<file path="src/rtl/kws_pkg.sv">
// Shared types and constants for the keyword-spotting decision block.
// Latency: none (declarations only).
// Backpressure: none; the datapath is a free-running per-frame pipeline.
package kws_pkg;

  localparam int NUM_CLASSES = 8;
  localparam int CLS_W       = 3;
  localparam int DATA_W      = 16;

  typedef logic signed [DATA_W-1:0] prob_t;
  typedef logic [CLS_W-1:0]         cls_t;

  typedef enum logic [1:0] {
    IDLE,
    TRACK,
    REFRACT
  } state_e;

  // Q0.15 reference points: 1.0 (saturated) and the default 0.6 threshold
  localparam prob_t Q15_ONE    = 16'sd32767;
  localparam prob_t THRESH_0P6 = 16'sd19661;

  // Signed maximum of two probabilities
  function automatic prob_t prob_max(input prob_t a, input prob_t b);
    return (a > b) ? a : b;
  endfunction

endpackage

</file>
<file path="src/rtl/kws_decision_if.sv">
// Frame input / detection output bundle between softmax stage and controller.
// Latency: n/a (wiring only).
// Backpressure: none; producer presents a frame on in_valid, consumer must accept.
interface kws_decision_if;
  import kws_pkg::*;

  logic  in_valid;
  prob_t prob_0, prob_1, prob_2, prob_3, prob_4, prob_5, prob_6, prob_7;
  logic  flush;

  logic  frame_valid;
  cls_t  frame_class;
  prob_t frame_conf;
  logic  detect_valid;
  cls_t  detect_class;
  prob_t detect_conf;
  logic  busy;

  // Upstream/controller side
  modport master (
    output in_valid, prob_0, prob_1, prob_2, prob_3, prob_4, prob_5, prob_6, prob_7, flush,
    input  frame_valid, frame_class, frame_conf, detect_valid, detect_class, detect_conf, busy
  );

  // Decision block side
  modport slave (
    input  in_valid, prob_0, prob_1, prob_2, prob_3, prob_4, prob_5, prob_6, prob_7, flush,
    output frame_valid, frame_class, frame_conf, detect_valid, detect_class, detect_conf, busy
  );

endinterface

</file>
<file path="src/rtl/kws_argmax8.sv">
// Registered 8-way signed argmax, ties resolved to the lowest class index.
// Latency: 1 cycle from in_valid_i to frame_valid_o.
// Backpressure: none; flush_i kills the in-flight result, class/conf hold their last value.
module kws_argmax8
  import kws_pkg::*;
(
  input  logic  clk,
  input  logic  rst,
  input  logic  in_valid_i,
  input  logic  flush_i,
  input  prob_t prob_i [NUM_CLASSES],
  output logic  frame_valid_o,
  output cls_t  frame_class_o,
  output prob_t frame_conf_o
);

  cls_t  best_cls;
  prob_t best_conf;
  logic  frame_valid_q;
  cls_t  frame_class_q;
  prob_t frame_conf_q;

  // Strict greater-than scan keeps the earliest index on ties
  always_comb begin
    best_cls  = '0;
    best_conf = prob_i[0];
    for (int i = 1; i < NUM_CLASSES; i++) begin
      if (prob_i[i] > best_conf) begin
        best_conf = prob_i[i];
        best_cls  = cls_t'(i);
      end
    end
  end

  // Result register; a frame arriving with flush is dropped
  always_ff @(posedge clk) begin
    if (rst) begin
      frame_valid_q <= 1'b0;
      frame_class_q <= '0;
      frame_conf_q  <= '0;
    end else if (flush_i) begin
      frame_valid_q <= 1'b0;
    end else begin
      frame_valid_q <= in_valid_i;
      if (in_valid_i) begin
        frame_class_q <= best_cls;
        frame_conf_q  <= best_conf;
      end
    end
  end

  assign frame_valid_o = frame_valid_q;
  assign frame_class_o = frame_class_q;
  assign frame_conf_o  = frame_conf_q;

endmodule

</file>
<file path="src/rtl/kws_decision.sv">
// Keyword decision: per-frame argmax, then a run/refractory FSM emitting one detect pulse.
// Latency: 2 cycles from the deciding frame's in_valid to detect_valid.
// Backpressure: none; flush aborts tracking and drops the in-flight frame.
module kws_decision
  import kws_pkg::*;
#(
  parameter prob_t THRESH         = THRESH_0P6,
  parameter int    HOLD_FRAMES    = 3,
  parameter int    REFRACT_FRAMES = 8,
  parameter int    SILENCE_CLASS  = 0
) (
  input  logic clk,
  input  logic rst,
  kws_decision_if.slave bus
);

  localparam logic [3:0] HOLD_CNT    = 4'(HOLD_FRAMES);
  localparam logic [7:0] REFRACT_CNT = 8'(REFRACT_FRAMES);
  localparam cls_t       SIL_CLS     = cls_t'(SILENCE_CLASS);

  prob_t prob_vec [NUM_CLASSES];
  logic  frame_valid;
  cls_t  frame_class;
  prob_t frame_conf;
  logic  qualify;
  logic  trig;

  state_e     state_q, state_d;
  logic [3:0] cnt_q, cnt_d;
  logic [7:0] rcnt_q, rcnt_d;
  cls_t       cand_q, cand_d;
  prob_t      peak_q, peak_d;
  logic       det_vld_q, det_vld_d;
  cls_t       det_cls_q, det_cls_d;
  prob_t      det_conf_q, det_conf_d;

  assign prob_vec[0] = bus.prob_0;
  assign prob_vec[1] = bus.prob_1;
  assign prob_vec[2] = bus.prob_2;
  assign prob_vec[3] = bus.prob_3;
  assign prob_vec[4] = bus.prob_4;
  assign prob_vec[5] = bus.prob_5;
  assign prob_vec[6] = bus.prob_6;
  assign prob_vec[7] = bus.prob_7;

  kws_argmax8 u_argmax (
    .clk           (clk),
    .rst           (rst),
    .in_valid_i    (bus.in_valid),
    .flush_i       (bus.flush),
    .prob_i        (prob_vec),
    .frame_valid_o (frame_valid),
    .frame_class_o (frame_class),
    .frame_conf_o  (frame_conf)
  );

  assign qualify = frame_valid && (frame_conf >= THRESH) && (frame_class != SIL_CLS);

  // Next-state: run tracking, trigger decision and refractory countdown
  always_comb begin
    state_d    = state_q;
    cnt_d      = cnt_q;
    rcnt_d     = rcnt_q;
    cand_d     = cand_q;
    peak_d     = peak_q;
    det_vld_d  = 1'b0;
    det_cls_d  = det_cls_q;
    det_conf_d = det_conf_q;
    trig       = 1'b0;

    if (bus.flush) begin
      state_d = IDLE;
      cnt_d   = '0;
      rcnt_d  = '0;
      peak_d  = '0;
    end else if (frame_valid) begin
      case (state_q)
        IDLE: begin
          if (qualify) begin
            cand_d  = frame_class;
            cnt_d   = 4'd1;
            peak_d  = frame_conf;
            state_d = TRACK;
            trig    = (cnt_d == HOLD_CNT);
          end
        end
        TRACK: begin
          if (qualify && (frame_class == cand_q)) begin
            cnt_d  = cnt_q + 4'd1;
            peak_d = prob_max(peak_q, frame_conf);
            trig   = (cnt_d == HOLD_CNT);
          end else if (qualify) begin
            cand_d = frame_class;
            cnt_d  = 4'd1;
            peak_d = frame_conf;
            trig   = (cnt_d == HOLD_CNT);
          end else begin
            state_d = IDLE;
            cnt_d   = '0;
          end
        end
        REFRACT: begin
          // Frames here are discarded; leaving on the last one lets the next be evaluated
          if (rcnt_q != 8'd0) begin
            rcnt_d = rcnt_q - 8'd1;
          end
          if (rcnt_q <= 8'd1) begin
            state_d = IDLE;
          end
        end
        default: begin
          state_d = IDLE;
        end
      endcase

      if (trig) begin
        det_vld_d  = 1'b1;
        det_cls_d  = cand_d;
        det_conf_d = peak_d;
        cnt_d      = '0;
        peak_d     = '0;
        if (REFRACT_CNT == 8'd0) begin
          state_d = IDLE;
          rcnt_d  = '0;
        end else begin
          state_d = REFRACT;
          rcnt_d  = REFRACT_CNT;
        end
      end
    end
  end

  // State and detection registers
  always_ff @(posedge clk) begin
    if (rst) begin
      state_q    <= IDLE;
      cnt_q      <= '0;
      rcnt_q     <= '0;
      cand_q     <= '0;
      peak_q     <= '0;
      det_vld_q  <= 1'b0;
      det_cls_q  <= '0;
      det_conf_q <= '0;
    end else begin
      state_q    <= state_d;
      cnt_q      <= cnt_d;
      rcnt_q     <= rcnt_d;
      cand_q     <= cand_d;
      peak_q     <= peak_d;
      det_vld_q  <= det_vld_d;
      det_cls_q  <= det_cls_d;
      det_conf_q <= det_conf_d;
    end
  end

  assign bus.frame_valid  = frame_valid;
  assign bus.frame_class  = frame_class;
  assign bus.frame_conf   = frame_conf;
  assign bus.detect_valid = det_vld_q;
  assign bus.detect_class = det_cls_q;
  assign bus.detect_conf  = det_conf_q;
  assign bus.busy         = (state_q != IDLE);

endmodule

</file>
<file path="src/flat_wrapper.sv">
// flat-port wrapper written by rule: the top's interface ports become plain ports
module kws_decision_flat import kws_pkg::*;
#(
  parameter prob_t THRESH         = THRESH_0P6,
  parameter int    HOLD_FRAMES    = 3,
  parameter int    REFRACT_FRAMES = 8,
  parameter int    SILENCE_CLASS  = 0
)
  (clk, rst, bus_in_valid, bus_prob_0, bus_prob_1, bus_prob_2, bus_prob_3, bus_prob_4, bus_prob_5, bus_prob_6, bus_prob_7, bus_flush, bus_frame_valid, bus_frame_class, bus_frame_conf, bus_detect_valid, bus_detect_class, bus_detect_conf, bus_busy);
  kws_decision_if bus_i ();
  input  logic clk;
  input  logic rst;
  input wire logic [$bits(bus_i.in_valid)-1:0] bus_in_valid;
  input wire logic [$bits(bus_i.prob_0)-1:0] bus_prob_0;
  input wire logic [$bits(bus_i.prob_1)-1:0] bus_prob_1;
  input wire logic [$bits(bus_i.prob_2)-1:0] bus_prob_2;
  input wire logic [$bits(bus_i.prob_3)-1:0] bus_prob_3;
  input wire logic [$bits(bus_i.prob_4)-1:0] bus_prob_4;
  input wire logic [$bits(bus_i.prob_5)-1:0] bus_prob_5;
  input wire logic [$bits(bus_i.prob_6)-1:0] bus_prob_6;
  input wire logic [$bits(bus_i.prob_7)-1:0] bus_prob_7;
  input wire logic [$bits(bus_i.flush)-1:0] bus_flush;
  output wire logic [$bits(bus_i.frame_valid)-1:0] bus_frame_valid;
  output wire logic [$bits(bus_i.frame_class)-1:0] bus_frame_class;
  output wire logic [$bits(bus_i.frame_conf)-1:0] bus_frame_conf;
  output wire logic [$bits(bus_i.detect_valid)-1:0] bus_detect_valid;
  output wire logic [$bits(bus_i.detect_class)-1:0] bus_detect_class;
  output wire logic [$bits(bus_i.detect_conf)-1:0] bus_detect_conf;
  output wire logic [$bits(bus_i.busy)-1:0] bus_busy;
  assign bus_i.in_valid = bus_in_valid;
  assign bus_i.prob_0 = bus_prob_0;
  assign bus_i.prob_1 = bus_prob_1;
  assign bus_i.prob_2 = bus_prob_2;
  assign bus_i.prob_3 = bus_prob_3;
  assign bus_i.prob_4 = bus_prob_4;
  assign bus_i.prob_5 = bus_prob_5;
  assign bus_i.prob_6 = bus_prob_6;
  assign bus_i.prob_7 = bus_prob_7;
  assign bus_i.flush = bus_flush;
  assign bus_frame_valid = bus_i.frame_valid;
  assign bus_frame_class = bus_i.frame_class;
  assign bus_frame_conf = bus_i.frame_conf;
  assign bus_detect_valid = bus_i.detect_valid;
  assign bus_detect_class = bus_i.detect_class;
  assign bus_detect_conf = bus_i.detect_conf;
  assign bus_busy = bus_i.busy;
  kws_decision #(.THRESH(THRESH), .HOLD_FRAMES(HOLD_FRAMES), .REFRACT_FRAMES(REFRACT_FRAMES), .SILENCE_CLASS(SILENCE_CLASS)) u_core (.clk(clk), .rst(rst), .bus(bus_i));
endmodule
</file>
<file path="config.mk">
export PLATFORM = asap7
export DESIGN_NAME = kws_decision_flat
export DESIGN_NICKNAME = d
export VERILOG_FILES = /design/src/rtl/kws_pkg.sv /design/src/rtl/kws_decision_if.sv /design/src/rtl/kws_argmax8.sv /design/src/rtl/kws_decision.sv /design/src/flat_wrapper.sv
export SDC_FILE = /design/constraint.sdc
export NUM_CORES = 1
export LEC_CHECK = 0
export BUFFER_PORTS_ARGS = -buffer_cell BUFx2_ASAP7_75t_R
export CAP_MARGIN = 5
export CORE_MARGIN = 3
export CORE_UTILIZATION = 60
export CORNER = TC
export DETAILED_ROUTE_END_ITERATION = 10
export PLACE_DENSITY = 0.83
export REMOVE_ABC_BUFFERS = 1
export SYNTH_ARGS = -nofsm -noshare
export SYNTH_HDL_FRONTEND = slang
export SYNTH_HIERARCHICAL = 1
export SYNTH_MINIMUM_KEEP_SIZE = 0
export SYNTH_SLANG_ARGS = --single-unit
</file>
<file path="constraint.sdc">
# times in ps, capacitances in fF
create_clock -name clk -period 2650 [get_ports clk]
set_clock_uncertainty 5 [all_clocks]
set_input_delay 397.5 -clock clk [delete_from_list [all_inputs] [get_ports clk]]
set_output_delay 397.5 -clock clk [all_outputs]
set_load 1 [all_outputs]
</file>
==> impl_metrics.json, run 1 <==
{
  "status": "completed",
  "finalSetupViolCount": 0,
  "clock_latency_ps": 64,
  "slowest_stage": "AOI221x1",
  "cts_tree": "done",
  "dp_hpwl_um": 3585,
  "post-cts-setup-buffers": 0,
  "dp_cells": 1722,
  "layout-drive-gt1-share": 0.4233,
  "p_int_uw": 98.47,
  "grt_use_total": 0.09595,
  "finalPower_uw": 167.5,
  "gp_congestion": 0.5780,
  "cap_violations": 0,
  "worstMarginPinSlew_ps": 239.1,
  "port_buffers": 172,
  "hold_buffers": 0,
  "cts_resized": 0,
  "synth.avg_cell_area_um2": 0.1112,
  "grt_max_degree": 50,
  "clkPwrFrac": 0.154,
  "ys_warn_count": 34,
  "synth_flop_cell": "DFFHQNx1",
  "core_area_um2": 274.8,
  "htreeDepth": 3,
  "yosysTopAreaCell": "DFFHQNx1",
  "num_rows": 61,
  "start_util": 0.6124,
  "rsz0062_at_grt": "no",
  "vias_per_cell": 8.419,
  "drc_errors": 0,
  "post_dp_cell_area_um2": 177.1,
  "wl_per_cell_um": 2.482,
  "hp-class": "reg -> reg",
  "swShare": 0.4111,
  "numCtsBuffers": 9,
  "wirelength_um": 4313,
  "async_flop_share": 0,
  "n_antenna_cell": 0,
  "drtAntennaViolNets": 0,
  "leakage_uw": 0.1477,
  "synthToLayoutAreaGrowth_pct": 6.489,
  "fin_setup_tns_ps": 0,
  "fin_area_um2": 179.2,
  "pin_count": 173,
  "vdd_drop_max_v": 0.0008326,
  "worst_setup_path_end_kind": "flip-flop",
  "r2r_start": "u_core/u_argmax/frame_conf_o[1]$_SDFFE_PP0P_",
  "max_freq_ghz": 0.4103,
  "crit_fanout": 39,
  "syn_area_um2": 168.3,
  "grt_pass1_wl_um": 6627,
  "via_count": 14630,
  "drtIter0Drc": 372,
  "startpoint": "bus_prob_1[13]",
  "maxSlewHeadroom": 0.2528,
  "powerDensity_mw_per_mm2": 934.4,
  "crit_family": "compound AO/OA/AOI/OAI gates",
  "slew_viol_final": 0,
  "critPathKind": "in -> reg",
  "die_y_um": 22.75,
  "die-area_um2": 517.4,
  "layout.cells.non_filler": 1738,
  "ys_types": 47,
  "synthTopCellsByArea": "DFFHQNx1 13%, AO21x1 6.0%, OA211x2 5.8%, NAND2x1 5.4%, OA21x2 5.0%",
  "cp_num_buf_inv": 3,
  "required_ps": 2695,
  "hp-start": "u_core/bus.detect_conf[14]$_SDFFE_PP0P_",
  "clock-sinks": 73,
  "fin_crit_sh": 0.9197,
  "overflow": 0,
  "period_minus_slack_ps": 2437,
  "seqPwrFrac": 0.203,
  "startpoint_type": "input port",
  "synth.top_cell.area_share": 0.1265,
  "p_comb_frac": 0.643,
  "cts.clk_slew.worst_paths_ps": 22,
  "ys_ff_latch": 73,
  "clockRootBuffer": "BUFx4",
  "finalHoldViolations": 0,
  "first_global_vias": 13450,
  "firstDrtPassIters": 4,
  "p_sw_uw": 68.85,
  "syn_inst": 1514,
  "slowest_delay_ps": 105,
  "clockBufferDepth": 2,
  "nNetsFinal": 1743,
  "synth_seq_area_share": 0.1265,
  "arrival_ps": 2482,
  "fillCellCount": 1544,
  "die_x_um": 22.75
}
final cells by class:
type                            count  area (um^2)  area share
Clock buffer                       14        1.939     0.01082
Tap cell                          122        3.558     0.01985
Timing Repair Buffer              176        12.95     0.07224
Multi-Input combinational cell   1170        131.4      0.7333
Inverter                          181        7.917     0.04418
Sequential cell                    73        21.29      0.1188
Clock inverter                      2       0.1458   0.0008135
state kept, by name, indices dropped and copies added, names as in the netlist:
name / flops
u_core/bus.detect_conf: 16
u_core/peak_q: 16
u_core/u_argmax/frame_conf_o: 16
u_core/rcnt_q: 8
u_core/cnt_q: 4
u_core/bus.detect_class: 3
u_core/cand_q: 3
u_core/u_argmax/frame_class_o: 3
u_core/state_q: 2
u_core/bus.detect_valid: 1
u_core/u_argmax/frame_valid_o: 1
through the flow:
stage          setup WS [ps]  hold WS, ps  utilization
6_report               212.7        51.12       0.6521
5_1_grt                164.9        53.42       0.6521
4_1_cts                258.3        51.10       0.6521
3_5_place_dp           187.8        51.15       0.6445
3_3_place_gp           221.9        49.12       0.6445
2_1_floorplan          176.5        45.97            -
synth_stat cells, drive strengths merged (39+ instances only):
library cell	instances
INV	181
AO21	116
NAND2	106
BUF	90
AND2	83
OA211	83
OA21	82
DFFHQN	73
OR2	73
OR3	60
XNOR2	57
OR4	54
AOI21	51
AND3	50
MAJ	39
NOR2	39
cells in the final DEF, fill, tap and decap left out, drive strengths merged, types with 60 or more instances in the layout:
| master | n |
|---|---|
| INV | 183 |
| DFFHQN | 73 |
| OA21 | 82 |
| OR2 | 73 |
| BUF | 190 |
| AO21 | 116 |
| OA211 | 83 |
| OR3 | 60 |
| NAND2 | 106 |
| AND2 | 83 |
metal layers:
metal  share of wire  GRT usage  wire length [um]
M7                 0          0                 0
M6                 0          0                 0
M5             0.071    0.04327               308
M4              0.12    0.02796               530
M3              0.48     0.1991              2078
M2              0.32     0.1948              1396
path summary, 6_finish.rpt:
path	cells after the start	slack, ps	end
worst max register to register	9	2200	u_core/peak_q[9]$_SDFFE_PP0P_
worst min register to register	1	51	u_core/bus.detect_conf[14]$_SDFFE_PP0P_
worst max-delay path	42	213	u_core/u_argmax/frame_conf_o[7]$_SDFFE_PP0P_
worst min-delay path	1	51	u_core/bus.detect_conf[14]$_SDFFE_PP0P_
power groups by stage:
| stage | Combinational, uW | Clock, uW | Sequential (uW) |
|---|---|---|---|
| after floorplan | 89.3 | 0 | 35.4 |
| after global placement | 105 | 0 | 35.4 |
| after detailed placement | 106 | 0 | 35.4 |
| after CTS | 107 | 25.9 | 34.0 |
| after global routing | 112 | 26.8 | 34.1 |
| final | 108 | 25.8 | 34.0 |
cells by family (layout without fill, tap and decap cells):
group / count (synthesis) / in the layout / synth area share
simple gates: 532 / 532 / 0.2965
compound gates: 525 / 525 / 0.3830
buf+inv: 271 / 373 / 0.09261
xor+xnor: 74 / 74 / 0.07104
flops: 73 / 73 / 0.1265
fa+ha+maj: 39 / 39 / 0.03041
(Power assumes the default switching activity.)
==> run 2, diff against run 1 <==
--- a/config.mk
+++ b/config.mk
@@ -12,7 +12,6 @@
 export CORNER = TC
 export DETAILED_ROUTE_END_ITERATION = 10
 export PLACE_DENSITY = 0.83
-export REMOVE_ABC_BUFFERS = 1
 export SYNTH_ARGS = -nofsm -noshare
 export SYNTH_HDL_FRONTEND = slang
 export SYNTH_HIERARCHICAL = 1
==> run 2 against run 1 <==
Net effect:
- die area unchanged
- critical path depth decreased by 1
- clock power increased by 15%
- maximum frequency decreased by 0.71%
- total power increased by 2.7%
- worst setup slack got worse by 18 ps
- via count increased by 1.8%
- non-clock buffer count increased by 1
- critical endpoint is now u_core/u_argmax/frame_conf_o[4]$_SDFFE_PP0P_
- largest power group unchanged
- highest routed layer unchanged
==> impl_metrics.json, run 2 (synthesis results as in run 1) <==
{
  "status": "completed",
  "slowest_stage": "AOI21x1",
  "worstMarginPinSlew_ps": 232.1,
  "critPathKind": "in -> reg",
  "arrival_ps": 2501,
  "timing.final.ws_setup_ps": 195.2,
  "layout.cells.most_common_list": "181 x INVx1, 172 x BUFx2, 115 x AO21x1, 104 x NAND2x1, 83 x OA211x2",
  "wirelength_um": 4498,
  "vias_per_cell": 8.565,
  "dp_hpwl_um": 3712,
  "gp_congestion": 0.6315,
  "startpoint_type": "input port",
  "leakage_uw": 0.1483,
  "core_area_um2": 274.8,
  "numCtsBuffers": 9,
  "required_ps": 2696,
  "syn-num-nets": 1646,
  "port_buffers": 172,
  "cts_resized": 0,
  "post-place-ws_ps": 164.2,
  "n_antenna_cell": 0,
  "worst_setup_path_end_kind": "flip-flop",
  "m4RoutedLength_um": 568,
  "dp_cells": 1723,
  "htreeDepth": 3,
  "clockBufferDepth": 2,
  "finalPower_uw": 172.1,
  "period_minus_slack_ps": 2455,
  "start_util": 0.6124,
  "slowest_delay_ps": 110,
  "powerDensity_mw_per_mm2": 956.9,
  "cap_violations": 0,
  "pin_count": 173,
  "drtIter0Drc": 520,
  "overflow": 0,
  "crit_fanout": 22,
  "via_count": 14900,
  "rsz0062_at_grt": "no",
  "hold_slack_ps": 48.64,
  "final_common_cell": "INVx1",
  "finalHoldViolations": 0,
  "hp-class": "reg -> reg",
  "r2r_start": "u_core/u_argmax/frame_conf_o[1]$_SDFFE_PP0P_",
  "wl_m3_um": 2242,
  "nNetsFinal": 1744,
  "vdd_drop_max_v": 0.0009513,
  "hold_buffers": 0,
  "drtAntennaViolNets": 0,
  "cts_tree": "done",
  "post-cts-setup-buffers": 0,
  "wl_m2_um": 1410,
  "layout-drive-gt1-share": 0.4236,
  "die_x_um": 22.75,
  "die-area_um2": 517.4,
  "firstDrtPassIters": 5,
  "wl_per_cell_um": 2.587,
  "hp-start": "u_core/bus.detect_conf[14]$_SDFFE_PP0P_",
  "finalSetupViolCount": 0,
  "first_global_vias": 13460,
  "num_rows": 61,
  "fin_crit_sh": 0.9263,
  "top_layer": "M5",
  "max_freq_ghz": 0.4074,
  "clock_latency_ps": 65,
  "startpoint": "bus_prob_1[13]",
  "slew_viol_final": 0,
  "die_y_um": 22.75,
  "maxSlewHeadroom": 0.2746,
  "drc_errors": 0,
  "clock-sinks": 73,
  "cts.clk_slew.worst_paths_ps": 26,
  "grt_pass1_wl_um": 6782,
  "clockRootBuffer": "BUFx4",
  "synthToLayoutAreaGrowth_pct": 6.836,
  "layout.cells.non_filler": 1739,
  "grt_use_total": 0.09915,
  "grt_max_degree": 37,
  "fin_setup_tns_ps": 0
}
-- run 2: worst paths after layout --
path,to,cells past startpoint,slack (ps)
worst max-delay path,u_core/u_argmax/frame_conf_o[4]$_SDFFE_PP0P_,41,195
worst min-delay path,u_core/bus.detect_conf[14]$_SDFFE_PP0P_,1,49
worst max register to register,u_core/peak_q[5]$_SDFFE_PP0P_,9,2197
worst min register to register,u_core/bus.detect_conf[14]$_SDFFE_PP0P_,1,49
-- run 2: cell type report --
cell class                      count  area [um^2]
Timing Repair Buffer              177        12.98
Clock buffer                       12        1.997
Tap cell                          122        3.558
Sequential cell                    73        21.29
Inverter                          181        7.917
Multi-Input combinational cell   1170        131.4
Clock inverter                      4       0.6415
Fill cell                        1528        95.02
-- run 2: through the flow --
stage / util / cell area [um^2]
3_5_place_dp: 0.6447 / 177.2
6_report: 0.6543 / 179.8
3_3_place_gp: 0.6447 / 177.2
2_1_floorplan: - / 168.3
4_1_cts: 0.6543 / 179.8
5_1_grt: 0.6543 / 179.8
-- run 2: power breakdown --
| group | switching [uW] | internal (uW) | total (uW) |
|---|---|---|---|
| sequential | 0.554 | 33.4 | 34.0 |
| clock | 13.4 | 16.2 | 29.6 |
| combinational | 57.6 | 50.7 | 108 |
| total | 71.6 | 100 | 172 |
-- run 2: layer usage --
metal / track usage / vias to the layer above
M6: 0 / 0
M5: 0.03855 / 0
M1: - / 5703
M3: 0.2106 / 1124
M4: 0.03241 / 154
M2: 0.1980 / 7914
M7: 0 / -
-- run 2: worst max-delay path: cells and delay by family --
| family | cells | cell delay (ps) |
|---|---|---|
| compound gates | 17 | 1019 |
| xor+xnor | 4 | 144 |
| fa+ha+maj | 1 | 28 |
| buf+inv | 2 | 81 |
| simple gates | 17 | 804 |
==> run 3, diff against run 2 <==
--- a/config.mk
+++ b/config.mk
@@ -5,15 +5,14 @@
 export SDC_FILE = /design/constraint.sdc
 export NUM_CORES = 1
 export LEC_CHECK = 0
+export ABC_AREA = 1
 export BUFFER_PORTS_ARGS = -buffer_cell BUFx2_ASAP7_75t_R
 export CAP_MARGIN = 5
 export CORE_MARGIN = 3
 export CORE_UTILIZATION = 60
 export CORNER = TC
 export DETAILED_ROUTE_END_ITERATION = 10
-export PLACE_DENSITY = 0.83
+export PLACE_DENSITY = 0.82
 export SYNTH_ARGS = -nofsm -noshare
 export SYNTH_HDL_FRONTEND = slang
-export SYNTH_HIERARCHICAL = 1
-export SYNTH_MINIMUM_KEEP_SIZE = 0
 export SYNTH_SLANG_ARGS = --single-unit
==> run 3 against run 2 <==
Net effect:
- utilization is 0.41 points lower
- combinational power up 31%
- synthesized cell count grew 45%
- critical path depth grew 25
- non-clock buffer count up 11
- worst setup slack worse by 20 ps
- critical path type unchanged
==> impl_metrics.json, run 3 <==
{
  "status": "completed",
  "final_common_cell": "NOR2x1",
  "drtAntennaViolNets": 0,
  "die_x_um": 25.12,
  "clock-sinks": 73,
  "leakage_uw": 0.1769,
  "pin_count": 173,
  "grt_use_total": 0.1002,
  "wl_per_cell_um": 2.226,
  "die-area_um2": 631.1,
  "yosysTopAreaCell": "OAI21x1",
  "ys_types": 37,
  "hold_buffers": 0,
  "slowest_delay_ps": 114,
  "numCtsBuffers": 9,
  "port_buffers": 172,
  "grt_max_degree": 32,
  "arrival_ps": 2525,
  "finalPower_uw": 196.5,
  "post-cts-setup-buffers": 0,
  "crit_fanout": 31,
  "powerDensity_mw_per_mm2": 851.0,
  "layout.cells.most_common_list": "377 x NOR2x1, 361 x INVx1, 317 x NAND2x1, 298 x OAI21x1, 275 x AOI21x1",
  "hp-start": "u_core.bus.detect_conf[15]$_SDFFE_PP0P_",
  "synthTopCellsByArea": "OAI21x1 16%, NOR2x1 15%, AOI21x1 15%, NAND2x1 13%, DFFHQNx1 9.7%",
  "cts_resized": 0,
  "dp_hpwl_um": 4789,
  "rr_worst_depth": 14,
  "async_flop_share": 0,
  "finalHoldViolations": 0,
  "drtIter0Drc": 291,
  "synthToLayoutAreaGrowth_pct": 5.237,
  "ys_ff_latch": 73,
  "via_count": 18410,
  "period_minus_slack_ps": 2474,
  "firstDrtPassIters": 7,
  "required_ps": 2701,
  "ys_warn_count": 1,
  "startpoint_type": "input port",
  "crit_top_cell": "NAND2x1",
  "synth.top_cell.area_share": 0.1584,
  "gp_congestion": 0.6251,
  "clock_latency_ps": 64,
  "clockBufferDepth": 2,
  "htreeDepth": 3,
  "start_util": 0.6178,
  "core_area_um2": 355.1,
  "worst_setup_path_end_kind": "flip-flop",
  "overflow": 0,
  "drc_errors": 0,
  "synth_seq_area_share": 0.09703,
  "wirelength_um": 5436,
  "critPathKind": "in -> reg",
  "wl_m3_um": 2775,
  "m4RoutedLength_um": 678,
  "fin_setup_tns_ps": 0,
  "grt_pass1_wl_um": 8478,
  "synth_flop_cell": "DFFHQNx1",
  "r2r_setup_slack_ps": 2044,
  "rsz0062_at_grt": "no",
  "syn_inst": 2194,
  "maxSlewHeadroom": 0.1360,
  "r2r_start": "u_core.u_argmax.frame_conf_o[3]$_SDFFE_PP0P_",
  "syn_area_um2": 219.4,
  "worstMarginPinSlew_ps": 276.5,
  "max_freq_ghz": 0.4041,
  "slowest_stage": "INVx2",
  "synth.avg_cell_area_um2": 0.09999,
  "num_rows": 69,
  "die_y_um": 25.12,
  "clockRootBuffer": "BUFx4",
  "syn-num-nets": 2326,
  "fin_crit_sh": 0.9337,
  "n_antenna_cell": 0,
  "first_global_vias": 17130,
  "cts.clk_slew.worst_paths_ps": 24,
  "layout-drive-gt1-share": 0.1832,
  "yosys-top-cells-count": "377 x NOR2x1, 361 x INVx1, 317 x NAND2x1",
  "finalSetupViolCount": 0,
  "nNetsFinal": 2431,
  "hold_depth": 2,
  "slew_viol_final": 0,
  "vdd_drop_max_v": 0.0003185,
  "cts_tree": "done",
  "vias_per_cell": 7.539,
  "yosysMostFrequentCell": "NOR2x1",
  "hp-class": "reg -> reg",
  "regToRegEndpoint": "u_core.cnt_q[1]$_SDFFE_PP0P_",
  "wl_m2_um": 1740,
  "cap_violations": 0,
  "hold_path_end": "u_core.bus.detect_conf[15]$_SDFFE_PP0P_"
}
==> run 3: cell types whose count changed after synthesis, sizes merged, moves of 35 or more <==
cell | previous run | this run
AO21 | 116 | 29
NAND2 | 106 | 318
OR2 | 73 | 5
OR4 | 54 | 3
INV | 181 | 362
AND2 | 83 | 41
XNOR2 | 57 | 22
OA211 | 83 | 20
OAI21 | 36 | 298
AOI21 | 51 | 275
NOR2 | 39 | 379
==> run 3: cell type report <==
| cell class | instances | area (um^2) |
|---|---|---|
| fill | 1979 | 124.3 |
| inverter | 362 | 15.85 |
| clock buffer | 11 | 1.196 |
| tap | 138 | 4.024 |
| clock inverter | 5 | 0.6561 |
| timing repair buffer | 188 | 13.94 |
| sequential | 73 | 21.29 |
| multi-input combinational | 1665 | 173.9 |
==> run 3: worst max-delay path by stage <==
stage,startpoint,endpoint
floorplan,bus_prob_1[14],u_core.u_argmax.frame_conf_o[6]$_SDFFE_PP0P_
global placement,bus_prob_1[14],u_core.u_argmax.frame_conf_o[14]$_SDFFE_PP0P_
detailed placement,bus_prob_1[14],u_core.u_argmax.frame_conf_o[11]$_SDFFE_PP0P_
CTS,bus_prob_1[14],u_core.u_argmax.frame_conf_o[11]$_SDFFE_PP0P_
global route,bus_prob_1[14],u_core.u_argmax.frame_conf_o[4]$_SDFFE_PP0P_
finish,bus_prob_1[14],u_core.u_argmax.frame_conf_o[4]$_SDFFE_PP0P_
==> run 3: per-layer routing <==
metal,vias up,share of wire,GRT usage
M1,7300,-,-
M2,9851,0.32,0.2070
M3,1124,0.51,0.2182
M4,134,0.12,0.02778
M5,2,0.044,0.02830
M6,0,0.00037,0
M7,-,0,0
==> run 3: cell families (layout without fill, tap and decap cells) <==
group / count (synthesis) / after routing / share of synthesized area
AOI/OAI and AO/OA: 758 / 758 / 0.3986
xor gates and xnor gates: 46 / 46 / 0.03363
adders and majority gates: 5 / 5 / 0.002991
buffers and inverters: 456 / 566 / 0.1102
DFF: 73 / 73 / 0.09703
and+or+nand+nor: 856 / 856 / 0.3576
==> run 3: where the power goes <==
part | switching [uW] | internal, uW
sequential | 0.894 | 33.5
clock | 12.4 | 9.05
combinational | 95.4 | 45.1
==> run 3: critical path: cells and delay by family <==
kind | cells | cell delay [ps]
AOI/OAI and AO/OA | 24 | 858
xor gates and xnor gates | 1 | 44
buffers and inverters | 12 | 507
and+or+nand+nor | 29 | 654
==> run 3: per-stage QoR <==
step                      cell area, um^2  instances  setup slack [ps]    util  hold WS, ps
after floorplan                     219.4       2194             823.4       -        57.47
after global placement              229.0       2426             201.8  0.6449        55.89
after detailed placement            229.0       2426             151.3  0.6449        55.69
after CTS                           230.9       2442             215.9  0.6501        55.56
after global routing                230.9       2442             96.46  0.6501        57.08
final                               230.9       2442             175.6  0.6501        55.38
